===== src/rtl/load_store_unit.sv =====
// Load/store unit: initiator side of the data-cache port.
// Accepts one load/store at a time from the execute stage, drives the cache
// port, and returns sign/zero-extended load data. Misaligned halfword/word
// accesses are either split into sequential byte accesses or rejected.
//
// Request handshake: a request transfers on a rising edge where both
// req_valid and req_ready are 1. req_ready is high only while idle. A
// request held during a busy period is ignored until the unit is idle
// again. The response is a one-cycle resp_valid strobe with no
// backpressure.
module load_store_unit #(
   parameter int ADDR_WIDTH       = 32,
   parameter bit SPLIT_MISALIGNED = 1'b1
) (
   input  logic                  clk,
   input  logic                  rst,
   input  logic                  req_valid,
   output logic                  req_ready,
   input  logic                  req_write,
   input  logic [2:0]            req_funct3,
   input  logic [ADDR_WIDTH-1:0] req_address,
   input  logic [31:0]           req_wdata,
   output logic                  resp_valid,
   output logic [31:0]           resp_rdata,
   output logic                  resp_error,
   output logic                  dcache_write_en,
   output logic [2:0]            dcache_width,
   output logic [ADDR_WIDTH-1:0] dcache_address,
   output logic [31:0]           dcache_wdata,
   input  logic [31:0]           dcache_rdata
);

   localparam logic [1:0] S_IDLE   = 2'd0;
   localparam logic [1:0] S_ACCESS = 2'd1;
   localparam logic [1:0] S_SPLIT  = 2'd2;
   localparam logic [1:0] S_RESP   = 2'd3;

   logic [1:0]            state_q, state_d;
   logic                  write_q, write_d;
   logic [2:0]            funct3_q, funct3_d;
   logic [ADDR_WIDTH-1:0] addr_q, addr_d;
   logic [31:0]           wdata_q, wdata_d;
   logic [31:0]           result_q, result_d;
   logic                  error_q, error_d;
   logic                  split_q, split_d;
   logic [1:0]            index_q, index_d;
   logic [ADDR_WIDTH-1:0] last_addr_q, last_addr_d;

   logic                  bad_funct3;
   logic                  misaligned;
   logic [1:0]            split_last;
   logic [7:0]            store_byte;

   // Request classification: illegal encodings and alignment of the new request.
   always_comb begin
      bad_funct3 = (req_funct3 == 3'b011) || (req_funct3[2:1] == 2'b11) ||
                   (req_write && req_funct3[2]);
      misaligned = ((req_funct3[1:0] == 2'b01) && req_address[0]) ||
                   ((req_funct3[1:0] == 2'b10) && (req_address[1:0] != 2'b00));
      split_last = (funct3_q[1:0] == 2'b01) ? 2'd1 : 2'd3;
      case (index_q)
         2'd0:    store_byte = wdata_q[7:0];
         2'd1:    store_byte = wdata_q[15:8];
         2'd2:    store_byte = wdata_q[23:16];
         default: store_byte = wdata_q[31:24];
      endcase
   end

   // Cache port drive; the address holds its last value outside of accesses.
   always_comb begin
      dcache_write_en = 1'b1;
      dcache_width    = 3'b000;
      dcache_wdata    = 32'd0;
      dcache_address  = last_addr_q;
      if (state_q == S_ACCESS) begin
         dcache_width   = funct3_q;
         dcache_address = addr_q;
         if (write_q) begin
            dcache_write_en = 1'b0;
            dcache_wdata    = wdata_q;
         end
      end else if (state_q == S_SPLIT) begin
         dcache_address = addr_q + ADDR_WIDTH'(index_q);
         if (write_q) begin
            dcache_write_en = 1'b0;
            dcache_width    = 3'b000;
            dcache_wdata    = {24'd0, store_byte};
         end else begin
            dcache_width = 3'b100;
         end
      end
      last_addr_d = dcache_address;
   end

   // Response drive; split loads are extended here, aligned loads pass as returned.
   always_comb begin
      req_ready  = (state_q == S_IDLE);
      resp_valid = (state_q == S_RESP);
      resp_error = (state_q == S_RESP) && error_q;
      resp_rdata = 32'd0;
      if ((state_q == S_RESP) && !error_q && !write_q) begin
         if (split_q) begin
            case (funct3_q)
               3'b001:  resp_rdata = {{16{result_q[15]}}, result_q[15:0]};
               3'b101:  resp_rdata = {16'd0, result_q[15:0]};
               default: resp_rdata = result_q;
            endcase
         end else begin
            resp_rdata = result_q;
         end
      end
   end

   // Next-state logic: request capture, access sequencing and result assembly.
   always_comb begin
      state_d  = state_q;
      write_d  = write_q;
      funct3_d = funct3_q;
      addr_d   = addr_q;
      wdata_d  = wdata_q;
      result_d = result_q;
      error_d  = error_q;
      split_d  = split_q;
      index_d  = index_q;
      case (state_q)
         S_IDLE: begin
            if (req_valid) begin
               write_d  = req_write;
               funct3_d = req_funct3;
               addr_d   = req_address;
               wdata_d  = req_wdata;
               result_d = 32'd0;
               index_d  = 2'd0;
               error_d  = 1'b0;
               split_d  = 1'b0;
               if (bad_funct3 || (misaligned && !SPLIT_MISALIGNED)) begin
                  error_d = 1'b1;
                  state_d = S_RESP;
               end else if (misaligned) begin
                  split_d = 1'b1;
                  state_d = S_SPLIT;
               end else begin
                  state_d = S_ACCESS;
               end
            end
         end
         S_ACCESS: begin
            if (!write_q) result_d = dcache_rdata;
            state_d = S_RESP;
         end
         S_SPLIT: begin
            if (!write_q) begin
               case (index_q)
                  2'd0:    result_d[7:0]   = dcache_rdata[7:0];
                  2'd1:    result_d[15:8]  = dcache_rdata[7:0];
                  2'd2:    result_d[23:16] = dcache_rdata[7:0];
                  default: result_d[31:24] = dcache_rdata[7:0];
               endcase
            end
            if (index_q == split_last) begin
               index_d = 2'd0;
               state_d = S_RESP;
            end else begin
               index_d = index_q + 2'd1;
            end
         end
         default: state_d = S_IDLE;
      endcase
   end

   // State registers with asynchronous reset.
   always_ff @(posedge clk or posedge rst) begin
      if (rst) begin
         state_q     <= S_IDLE;
         write_q     <= 1'b0;
         funct3_q    <= 3'b000;
         addr_q      <= '0;
         wdata_q     <= 32'd0;
         result_q    <= 32'd0;
         error_q     <= 1'b0;
         split_q     <= 1'b0;
         index_q     <= 2'd0;
         last_addr_q <= '0;
      end else begin
         state_q     <= state_d;
         write_q     <= write_d;
         funct3_q    <= funct3_d;
         addr_q      <= addr_d;
         wdata_q     <= wdata_d;
         result_q    <= result_d;
         error_q     <= error_d;
         split_q     <= split_d;
         index_q     <= index_d;
         last_addr_q <= last_addr_d;
      end
   end

endmodule


===== config.mk =====
export PLATFORM = ihp-sg13g2
export DESIGN_NAME = load_store_unit
export DESIGN_NICKNAME = d
export VERILOG_FILES = /design/src/rtl/load_store_unit.sv
export SDC_FILE = /design/constraint.sdc
export NUM_CORES = 1
export LEC_CHECK = 0
export BUFFER_PORTS_ARGS = -buffer_cell sg13g2_buf_2
export CAP_MARGIN = 20
export CORE_UTILIZATION = 25
export CTS_BUF_LIST = sg13g2_buf_8
export DETAILED_ROUTE_END_ITERATION = 16
export GPL_TIMING_DRIVEN = 0
export PLACE_DENSITY = 0.42
export SETUP_SLACK_MARGIN = 0.2
export SYNTH_ARGS = -nofsm -noshare
export SYNTH_HDL_FRONTEND = slang
export SYNTH_SLANG_ARGS = --single-unit

===== constraint.sdc =====
create_clock -name clk -period 5.6 [get_ports clk]
set_input_delay 0.28 -clock clk [delete_from_list [all_inputs] [get_ports clk]]
set_output_delay 0.28 -clock clk [all_outputs]
set_load 0.1 [all_outputs]

* Word level (Yosys, flattened, before mapping)
Cells that the tools add are included.
Word-level totals: bits in registers 138, input bits 103, output and inout bits 103, word-level logic and storage cells 96
Cells by class: reductions and logical operators 24, mux-type cells 36, equal/unequal tests 21, $add $sub $neg 2
Operators by type and width (number):
- two-way mux 32 bit | 9
- case mux 32 bit (3 select lines) | 1
- case mux 32 bit (2 select lines) | 1
- two-way mux 8 bit | 6
- adder 32 x 2 -> 32 bit | 1
- case mux 8 bit (3 select lines) | 1
- AND reduction 5 bit | 4
- two-way mux 2 bit | 7
- equality test 2 bit, second input constant | 5
- two-way mux 3 bit | 3
- equality test 2 x 1 -> 1 bit, second input constant | 4
- != test 2 x 1 -> 1 bit, second input constant | 4
- != test 2 bit, second input constant | 4
- logical AND 1 bit | 6
- two-way mux 1 bit | 6
- case mux 2 bit (3 select lines) | 1
- AND reduction 2 bit | 3
- zero test 2 bit | 2
- case mux 2 bit (2 select lines) | 1
- nonzero test 2 bit | 2
- equality test 3 x 1 -> 1 bit, second input constant | 1
- equality test 3 x 2 -> 1 bit, second input constant | 1
- equality test 3 bit, second input constant | 1
- logical OR 1 bit | 3
- 5 further kinds | 6

* Longest topological paths before layout
Gate-level depths: netlist of the first run.
depth in word-level cells 7, mapped depth 11, mapped depth without buffers 7

* Worst setup path after synthesis of the first run
OpenSTA, ideal clock, no wires.
path kind register to register, start register addr_q[13], end register last_addr_q[21], setup slack 3.293 ns, period minus slack after synthesis 2.307 ns, required time 5.198 ns, cell stages (with the launch flop) 8, data arrival time 1.906 ns, library setup time 0.402 ns, path buffers 2, cells stage by stage dfrbpq_1 > buf_16 > nand4_1 > or4_1 > buf_4 > nor3_2 > xnor2_1 > a221oi_1
On the way: cells in the longest elaborated chain, start to end 3
RTL lines:
- start, declared | RTL line 41 | logic [ADDR_WIDTH-1:0] addr_q, addr_d;
- start signal, assigned | RTL line 188 | addr_q <= addr_d;
- adder 32 x 2 -> 32 bit | RTL line 83 | dcache_address = addr_q + ADDR_WIDTH'(index_q);
- two-way mux 32 bit | RTL line 82 | end else if (state_q == S_SPLIT) begin
- two-way mux 32 bit | RTL line 75 | if (state_q == S_ACCESS) begin
- named net dcache_address[21] | RTL line 28 | output logic [ADDR_WIDTH-1:0] dcache_address,
- end signal, assigned | RTL line 194 | last_addr_q <= last_addr_d;
- end, declared | RTL line 47 | logic [ADDR_WIDTH-1:0] last_addr_q, last_addr_d;
The timed path passes the listed nets, and every way through them passes these cells. A chain may end at the register's enable or synchronous reset.

* Worst setup path after layout of the first run
start register index_q[0], end output port dcache_address[26]
On the way: cells in the longest elaborated chain, start to end 3
RTL lines:
- start, declared | RTL line 46 | logic [1:0] index_q, index_d;
- start signal, assigned | RTL line 193 | index_q <= index_d;
- adder 32 x 2 -> 32 bit | RTL line 83
- two-way mux 32 bit | RTL line 82
- two-way mux 32 bit | RTL line 75
- end, declared | RTL line 28
No other way between the ends.

==> flow_metrics.py, run 1 <==
metrics = {
    "sta": {
        "drv_fanout": 1,
        "min_period_ns": 2.604,
        "holdWs_ns": 0.1625,
        "relSlewSlack_pct": 86.15,
        "hold_viol_final": 0,
        "timing.final.max_slew_violations": 0,
        "clock_skew_ns": 0.006725,
        "finalSetupViolCount": 0,
        "tns_ns": 0,
        "finalCritPeriodShare_pct": 46.50,
        "max_freq_mhz": 384.0,
        "fin_ws_ns": 2.996,
        "tightest_slew_ns": 0.3473,
        "rsz0062_at_grt": "false",
    },
    "detailed_routing": {
        "vias": 6935,
        "drtIter0Drc": 289,
        "wl_mm": 42.56,
        "drc_errors": 0,
        "ant_nets": 0,
        "first_pass_iters": 4,
        "post_drt_wl_per_cell_um": 37.04,
        "viasPerCell": 6.036,
    },
    "placed_design": {
        "place_congestion": 0.5752,
        "place_area_um2": 16580,
        "pre_cts_slack_ns": 3.317,
        "place_inst": 1090,
        "hpwl_mm": 34.03,
        "port_buffers": 204,
    },
    "pwr": {
        "p_leak_nw": 2466,
        "peakVddDrop_v": 0.01086,
        "p_comb_share_pct": 48.4,
        "internal-power_mw": 3.563,
        "p_per_area_nw_per_um2": 347.4,
        "p_seq_share_pct": 35.4,
        "switching_power_mw": 2.615,
        "p_sw_share_pct": 42.31,
        "total_power_mw": 6.181,
        "clockPowerShare_pct": 16.2,
    },
    "layout": {
        "fin_area_um2": 17790,
        "drive_gt1_share_pct": 28.20,
        "fill_cells": 3738,
        "num-nets-final": 1244,
        "instances_no_fill": 1149,
        "multiInputGateArea_um2": 6189,
        "register_area_um2": 6760,
        "antennaDiodeCount": 0,
        "area_growth_pct": 25.61,
        "final_util_pct": 31.95,
    },
    "synthesis": {
        "synth_cells": 808,
        "synth_comb_area_leader": "simple AND/OR/NAND/NOR gates",
        "ys_ff_latch": 138,
        "post-synth-top-count-cell": "dfrbpq_1",
        "yosys.area_share.simple_pct": 14.44,
        "yosys-top-cells-area": "dfrbpq_1 (48%), mux2_1 (12%), a21oi_1 (5.8%), o21ai_1 (4.5%), and2_1 (3.8%)",
        "synth_compound_area_share_pct": 13.85,
        "netlist.area_leader.share_pct": 47.74,
        "avgSynthCellArea_um2": 17.53,
        "synth-main-ff-cell": "dfrbpq_1",
        "synth_warnings": 1,
        "yosysSeqAreaShare_pct": 47.74,
        "synth-xor-area-share_pct": 2.972,
        "synthMuxAreaShare_pct": 12.43,
        "yosysTopAreaCell": "dfrbpq_1",
        "synth_cell_types": 37,
        "netlist_area_um2": 14160,
        "synthTopCellsByCount": "dfrbpq_1 (138), mux2_1 (97), a21oi_1 (91)",
        "syn-num-nets": 911,
    },
    "clock_network": {
        "cts_made_buffers": 49,
        "cts_tree": "done",
        "clk_pin_slew_ns": 0.03,
        "holdBufCountCts": 0,
        "clockBufferDepth": 3,
        "cts_sinks": 138,
        "post-cts-setup-buffers": 0,
        "cts_max_level": 5,
        "clock-root-buffer": "buf_8",
        "cts_resized": 0,
        "clock_latency_ns": 0.31,
    },
    "critical_path": {
        "critPathMaxFanout": 8,
        "crit_arrival_ns": 2.32,
        "start_kind": "register",
        "rr_endpoint": "wdata_q[10]$_DFFE_PP0P_",
        "critPathRequiredTime_ns": 5.32,
        "rrSetupSlack_ns": 3.59,
        "crit_chain": "buf_8 -> buf_1 -> and3_1 -> o21ai_1 -> buf_2 -> buf_1 -> buf_2 -> buf_1 -> nor4_2 -> xnor2_1 -> o21ai_1 -> buf_2",
        "reg2reg_from": "state_q[0]$_DFFE_PP0P_",
        "end_kind": "primary output",
        "criticalPathCategory": "reg2out",
        "slowest_stage": "buf_2",
        "r2r_cells": 12,
        "max_stage_delay_ns": 0.27,
    },
    "outcome": {
        "outcome": "finished, violations left",
        "violations": "fanout limit",
    },
    "hold_path": {
        "whs_endpoint": "addr_q[22]$_DFFE_PP0P_",
        "hold_depth": 2,
        "hold_start": "req_address[22]",
        "hold_path_class": "in2reg",
    },
    "global_routing": {
        "antenna_found_initial": 0,
        "grt_usage_pct": 7.491,
        "grt_max_degree": 17,
        "grt_pass1_wl_mm": 60.95,
        "grt_pass1_vias": 7609,
        "grt.overflow.total": 0,
    },
    "floorplan": {
        "die_h_um": 273.0,
        "fp.dieW_um": 273.0,
        "initial_core_util_pct": 25.43,
        "num_rows": 62,
        "taps": 0,
        "core_um2": 55680,
        "io_pins": 206,
        "die-area_um2": 74540,
    },
    "flow_run": {
        "cap_violations": 0,
    },
}
-- registers in the layout, indices dropped and copies added (netlist names) --
signal	count
addr_q	32
last_addr_q	32
result_q	32
wdata_q	32
funct3_q	3
index_q	2
state_q	2
error_q	1
split_q	1
write_q	1
-- worst max path at each step --
stage,slack (ns),from,cells past startpoint,endpoint
after detailed placement,3.32,index_q[0]$_DFFE_PP0P_,12,dcache_address[26]
final,3.00,index_q[0]$_DFFE_PP0P_,12,dcache_address[26]
after CTS,2.97,index_q[0]$_DFFE_PP0P_,12,dcache_address[26]
after global routing,2.79,index_q[0]$_DFFE_PP0P_,12,dcache_address[26]
after global placement,1.33,rst,2,result_q[8]$_DFFE_PP0P_
after floorplan,2.76,rst,1,addr_q[0]$_DFFE_PP0P_
-- power by group through the flow --
stage | combinational (mW) | clock (mW) | sequential (mW)
6_report | 2.99 | 1.00 | 2.19
2_1_floorplan | 2.27 | 0 | 2.16
4_1_cts | 3.03 | 1.01 | 2.19
5_1_grt | 3.22 | 1.06 | 2.22
3_5_place_dp | 3.02 | 0 | 2.20
3_3_place_gp | 2.92 | 0 | 2.22
-- cell type report --
type | count | share of cell area (%)
Multi-Input combinational cell | 539 | 34.79
Inverter | 46 | 1.479
Buffer | 85 | 5.344
Sequential cell | 138 | 38.00
Clock buffer | 49 | 6.497
Clock inverter | 10 | 0.3060
Timing Repair Buffer | 282 | 13.58
-- critical path: cells and delay by family (launching register included) --
family	cells	cell delay (ns)
flip-flops	1	0.18
buffers and inverters	7	1.08
AO/OA/AOI/OAI	2	0.28
XOR/XNOR	1	0.10
AND/OR/NAND/NOR	2	0.35
-- logic make-up after synthesis --
logic type | Yosys count
compound gates | 205
xor+xnor | 29
buf+inv | 131
flops | 138
mux | 97
simple gates | 208
-- per-layer routing --
metal   global-route usage (%)  wire length [µm]  up-vias
Metal4                  0.1209               484        0
Metal2                   16.71             21030     3282
Metal5                       0                 0        -
Metal1                       -                 -     3597
Metal3                   13.39             21050       56
-- cells in the final DEF (no fill, tap or decap), drive strengths merged --
cell | netlist | layout
inv | 46 | 56
mux2 | 97 | 97
o21ai | 70 | 70
xnor2 | 22 | 22
a21o | 5 | 5
and2 | 60 | 60
nand3 | 11 | 11
a22oi | 35 | 35
or4 | 6 | 6
a221oi | 3 | 3
nor2 | 29 | 29
nand2b | 4 | 4
and4 | 3 | 3
nor3 | 10 | 10
nor4 | 17 | 17
xor2 | 7 | 7
or2 | 2 | 2
a21oi | 92 | 92
or3 | 3 | 3
nand4 | 16 | 16
dfrbpq | 138 | 138
buf | 85 | 416
and3 | 3 | 3
nor2b | 4 | 4
nand3b | 3 | 3
nand2 | 37 | 37
Power figures use the tool's default switching activity.
==> run 2: changes to the inputs <==
clock period = 2.53 ns   (was 5.6 ns; I/O delays follow)
==> flow_metrics.py, run 2 (synthesis gave the netlist of run 1 again) <==
metrics = {
    "detailed_routing": {
        "wl_metal3_mm": 20.68,
        "vias": 7233,
        "first_pass_iters": 4,
        "viasPerCell": 5.968,
        "ant_nets": 0,
        "drtIter0Drc": 320,
        "drc_errors": 0,
        "top_layer_used": "Metal5",
        "wl_mm": 42.69,
        "post_drt_wl_per_cell_um": 35.22,
        "wl_metal4_um": 661,
        "drt-metal2-wl_mm": 21.34,
    },
    "sta": {
        "drv_fanout": 1,
        "max_freq_mhz": 459.2,
        "tns_ns": 0,
        "holdWs_ns": 0.03209,
        "min_period_ns": 2.178,
        "finalSetupViolCount": 0,
        "hold_viol_final": 0,
        "rsz0062_at_grt": "true",
        "relSlewSlack_pct": 84.54,
        "clock_skew_ns": 0.008384,
        "tightest_slew_ns": 0.3878,
        "finalCritPeriodShare_pct": 86.08,
        "timing.final.max_slew_violations": 0,
        "fin_ws_ns": 0.3521,
    },
    "layout": {
        "area_growth_pct": 33.91,
        "antennaDiodeCount": 0,
        "drive_gt1_share_pct": 27.31,
        "instances_no_fill": 1212,
        "num-nets-final": 1307,
        "final_cell_mix": "buf_2 (224), dfrbpq_1 (138), buf_1 (106)",
        "final_common_cell": "buf_2",
        "fill_cells": 3687,
    },
    "global_routing": {
        "grt_pass1_vias": 7932,
        "grt.overflow.total": 0,
        "antenna_found_initial": 0,
        "grt_usage_pct": 7.534,
        "grt_max_degree": 17,
        "grt_pass1_wl_mm": 61.73,
    },
    "placed_design": {
        "pre_cts_slack_ns": 0.3885,
        "hpwl_mm": 34.11,
        "place_inst": 1089,
        "place_congestion": 0.5692,
        "port_buffers": 204,
    },
    "floorplan": {
        "fp.dieW_um": 273.0,
        "core_um2": 55680,
        "die_h_um": 273.0,
        "num_rows": 62,
        "initial_core_util_pct": 25.43,
        "io_pins": 206,
        "taps": 0,
        "die-area_um2": 74540,
    },
    "clock_network": {
        "cts_tree": "done",
        "cts_made_buffers": 49,
        "clk_pin_slew_ns": 0.03,
        "clock_latency_ns": 0.31,
        "clock-root-buffer": "buf_8",
        "cts_sinks": 138,
        "cts_max_level": 5,
        "clockBufferDepth": 3,
    },
    "critical_path": {
        "crit_chain": "buf_8 -> buf_2 -> and3_1 -> o21ai_1 -> buf_2 -> buf_2 -> buf_2 -> buf_2 -> nor4_2 -> xnor2_1 -> o21ai_1 -> buf_2 -> buf_8",
        "slowest_stage": "dfrbpq_1",
        "end_kind": "primary output",
        "crit_arrival_ns": 2.05,
        "critPathMostFrequentCell": "buf_2",
        "critPathRequiredTime_ns": 2.40,
        "criticalPathCategory": "reg2out",
        "start_kind": "register",
        "max_stage_delay_ns": 0.18,
        "critPathMaxFanout": 8,
    },
    "hold_path": {
        "hold_path_class": "in2reg",
    },
    "outcome": {
        "outcome": "finished, violations left",
        "violations": "fanout limit",
    },
    "pwr": {
        "p_per_area_nw_per_um2": 732.8,
        "peakVddDrop_v": 0.01624,
        "total_power_mw": 13.90,
        "p_leak_nw": 2416,
    },
    "flow_run": {
        "cap_violations": 0,
    },
}
==> run 2: cell types whose count changed in the layout (fill, tap and decap cells not counted) <==
cell / change
dlygate4sd3_1: +63
buf_2: -11
buf_4: +11
buf_1: -5
buf_8: +5
inv_1: -1
inv_2: +1
nor2_1: -1
nor2_2: +1
==> run 2: final timing paths <==
path                                         startpoint                        to  slack, ns  cells past startpoint
worst max-delay path             index_q[0]$_DFFE_PP0P_        dcache_address[26]       0.35                     13
worst min-delay path                       req_wdata[0]    wdata_q[0]$_DFFE_PP0P_       0.03                      2
worst max register to register   state_q[0]$_DFFE_PP0P_   wdata_q[10]$_DFFE_PP0P_       0.45                     12
worst min register to register  funct3_q[0]$_DFFE_PP0P_   funct3_q[0]$_DFFE_PP0P_       0.30                      2
max in group asynchronous                           rst    addr_q[11]$_DFFE_PP0P_       1.58                      5
min in group asynchronous                           rst  result_q[21]$_DFFE_PP0P_       0.20                      3
==> run 2: what timing repair did <==
item / 4_1_cts / 5_1_grt
pin swaps: 1 / 0
hold endpoints to repair: 59 / 4
hold buffers: 59 / 4
setup buffers: 1 / 0
cloned: 0 / 0
gates resized for setup: 11 / 15
endpoints found under the setup margin: 8 / 23
==> run 2: through the flow <==
step	area [µm²]	util, %
floorplan	14170	-
global placement	16020	28.76
detailed placement	16570	29.77
CTS	18820	33.80
global route	18970	34.06
finish	18970	34.06
==> run 2: final cells by class <==
class / instances / area [µm²] / area share (%)
Clock inverter: 10 / 54.43 / 0.2870
Clock buffer: 49 / 1156 / 6.094
Timing Repair Buffer: 345 / 3587 / 18.91
Multi-Input combinational cell: 539 / 6193 / 32.65
Buffer: 85 / 950.7 / 5.013
Inverter: 46 / 264.9 / 1.397
Sequential cell: 138 / 6760 / 35.65
==> run 2: routing by layer <==
metal	global-route usage [%]	up-vias
Metal4	0	2
Metal1	-	3726
Metal5	0	-
Metal3	13.24	68
Metal2	17.21	3437
==> run 2: where the power goes <==
part	switching [mW]	internal (mW)	total (mW)
clock	0.774	1.43	2.20
combinational	4.65	2.20	6.85
sequential	0.386	4.46	4.84
==> run 2: critical path, delay by kind of cell, from the launching register on <==
family | cells | cell delay [ns]
buffers and inverters | 8 | 0.95
AND/OR/NAND/NOR | 2 | 0.30
AO/OA/AOI/OAI | 2 | 0.22
flip-flops | 1 | 0.18
XOR/XNOR | 1 | 0.09
==> run 3: changes to the inputs <==
--- a/config.mk
+++ b/config.mk
@@ -13,5 +13,5 @@
 export GPL_TIMING_DRIVEN = 0
 export PLACE_DENSITY = 0.42
-export SETUP_SLACK_MARGIN = 0.2
+export SETUP_SLACK_MARGIN = 0.5
 export SYNTH_ARGS = -nofsm -noshare
 export SYNTH_HDL_FRONTEND = slang
==> constraint.sdc (replaced) <==
create_clock -name clk -period 2.53 [get_ports clk]
set_input_delay 0.1265 -clock clk [delete_from_list [all_inputs] [get_ports clk]]
set_output_delay 0.1265 -clock clk [all_outputs]
set_load 0.01 [all_outputs]
==> flow_metrics.py, run 3 (synthesis gave the netlist of run 1 again) <==
metrics = {
    "outcome": {
        "outcome": "finished, violations left",
        "violations": "fanout limit",
    },
    "floorplan": {
        "taps": 0,
        "fp.dieW_um": 273.0,
        "num_rows": 62,
        "initial_core_util_pct": 25.43,
        "core_um2": 55680,
        "die_h_um": 273.0,
        "io_pins": 206,
        "die-area_um2": 74540,
    },
    "sta": {
        "tns_ns": 0,
        "hold_viol_final": 0,
        "rsz0062_at_grt": "true",
        "relSlewSlack_pct": 87.80,
        "clock_skew_ns": 0.008345,
        "max_freq_mhz": 522.0,
        "finalSetupViolCount": 0,
        "tightest_slew_ns": 0.3060,
        "drv_fanout": 1,
        "min_period_ns": 1.916,
        "timing.final.max_slew_violations": 0,
        "finalCritPeriodShare_pct": 75.72,
    },
    "global_routing": {
        "antenna_found_initial": 0,
        "grt.overflow.total": 0,
        "grt_pass1_wl_mm": 61.92,
        "grt_pass1_vias": 7971,
        "grt_usage_pct": 7.553,
        "grt_max_degree": 17,
    },
    "placed_design": {
        "port_buffers": 204,
        "hpwl_mm": 34.11,
        "place_congestion": 0.5692,
    },
    "detailed_routing": {
        "wl_mm": 43.02,
        "post_drt_wl_per_cell_um": 34.83,
        "drc_errors": 0,
        "viasPerCell": 5.933,
        "vias": 7327,
        "ant_nets": 0,
        "first_pass_iters": 4,
        "drtIter0Drc": 326,
    },
    "clock_network": {
        "clk_pin_slew_ns": 0.03,
        "clock_latency_ns": 0.31,
        "cts_max_level": 5,
        "cts_sinks": 138,
        "cts_made_buffers": 49,
        "cts_tree": "done",
        "clock-root-buffer": "buf_8",
        "clockBufferDepth": 3,
    },
    "critical_path": {
        "criticalPathCategory": "reg2out",
        "crit_chain": "buf_8 -> buf_8 -> and3_1 -> o21ai_1 -> buf_2 -> buf_8 -> buf_8 -> buf_16 -> nor4_2 -> xnor2_1 -> o21ai_1 -> buf_2 -> buf_8",
        "slowest_stage": "dfrbpq_1",
        "critPathMaxFanout": 8,
        "end_kind": "primary output",
        "crit_arrival_ns": 1.79,
        "max_stage_delay_ns": 0.18,
        "critPathRequiredTime_ns": 2.40,
        "critPathMostFrequentCell": "buf_8",
        "crit_family": "buffers and inverters",
        "path_buf_inv": 8,
        "r2r_cells": 18,
        "path_depth": 13,
        "start_kind": "register",
    },
    "layout": {
        "final_util_pct": 34.43,
        "num-nets-final": 1330,
        "area_growth_pct": 35.38,
        "antennaDiodeCount": 0,
        "drive_gt1_share_pct": 28.42,
        "final_common_cell": "buf_2",
        "final_cell_mix": "buf_2 (247), dfrbpq_1 (136), buf_1 (113)",
    },
    "pwr": {
        "peakVddDrop_v": 0.007500,
        "p_leak_nw": 2404,
        "p_per_area_nw_per_um2": 615.1,
    },
    "hold_path": {
        "hold_depth": 2,
        "hold_path_class": "in2reg",
    },
    "flow_run": {
        "cap_violations": 0,
    },
}
## run 3: through the flow
stage,area (µm²),power (mW),instances,setup WS (ns),hold WS (ns)
6_report,19170,11.79,1235,0.6142,0.03196
5_1_grt,19170,12.53,1235,0.4692,0.00006684
4_1_cts,18860,11.73,1218,0.4628,0.002133
3_5_place_dp,16570,9.346,1089,0.3885,0.2934
3_3_place_gp,16020,9.134,1012,0.1847,0.2920
2_1_floorplan,14170,7.554,808,0.9915,0.2577
## run 3: final cells by class
type | instances | area [µm²]
Fill cell | 3682 | 36510
Clock inverter | 10 | 54.43
Buffer | 85 | 965.3
Multi-Input combinational cell | 539 | 6200
Sequential cell | 138 | 6764
Inverter | 46 | 264.9
Timing Repair Buffer | 368 | 3770
Clock buffer | 49 | 1156
## run 3: power by group
part           internal [mW]  switching, mW
Sequential              4.46          0.386
Combinational           2.23           2.51
Clock                   1.43          0.777
Total                   8.12           3.67
## run 3: repair_timing
| action | in CTS | in global routing |
|---|---|---|
| cloned | 0 | 0 |
| endpoints found under the setup margin | 72 | 75 |
| setup buffers | 11 | 13 |
| hold buffers | 59 | 4 |
| resized for setup | 11 | 21 |
| hold endpoints to repair | 59 | 4 |
| pin swaps | 5 | 9 |
## run 3: path summary, 6_finish.rpt
kind | startpoint | end | slack, ns
min in group asynchronous | rst | result_q[21]$_DFFE_PP0P_ | 0.19
max in group asynchronous | rst | addr_q[11]$_DFFE_PP0P_ | 1.57
setup reg to reg | index_q[0]$_DFFE_PP0P_ | last_addr_q[26]$_DFF_PP0_ | 0.66
hold reg to reg | funct3_q[0]$_DFFE_PP0P_ | funct3_q[0]$_DFFE_PP0P_ | 0.30
hold / removal | req_wdata[0] | wdata_q[0]$_DFFE_PP0P_ | 0.03
setup / recovery | index_q[0]$_DFFE_PP0P_ | dcache_address[26] | 0.61
## run 3: routing by layer
layer | global-route usage (%) | up-vias | part of all wire, % | wire length (µm)
Metal2 | 17.28 | 3463 | 50 | 21590
Metal5 | 0 | - | 0.0023 | 1
Metal3 | 13.26 | 90 | 48 | 20750
Metal4 | 0 | 2 | 1.6 | 667
Metal1 | - | 3772 | - | -
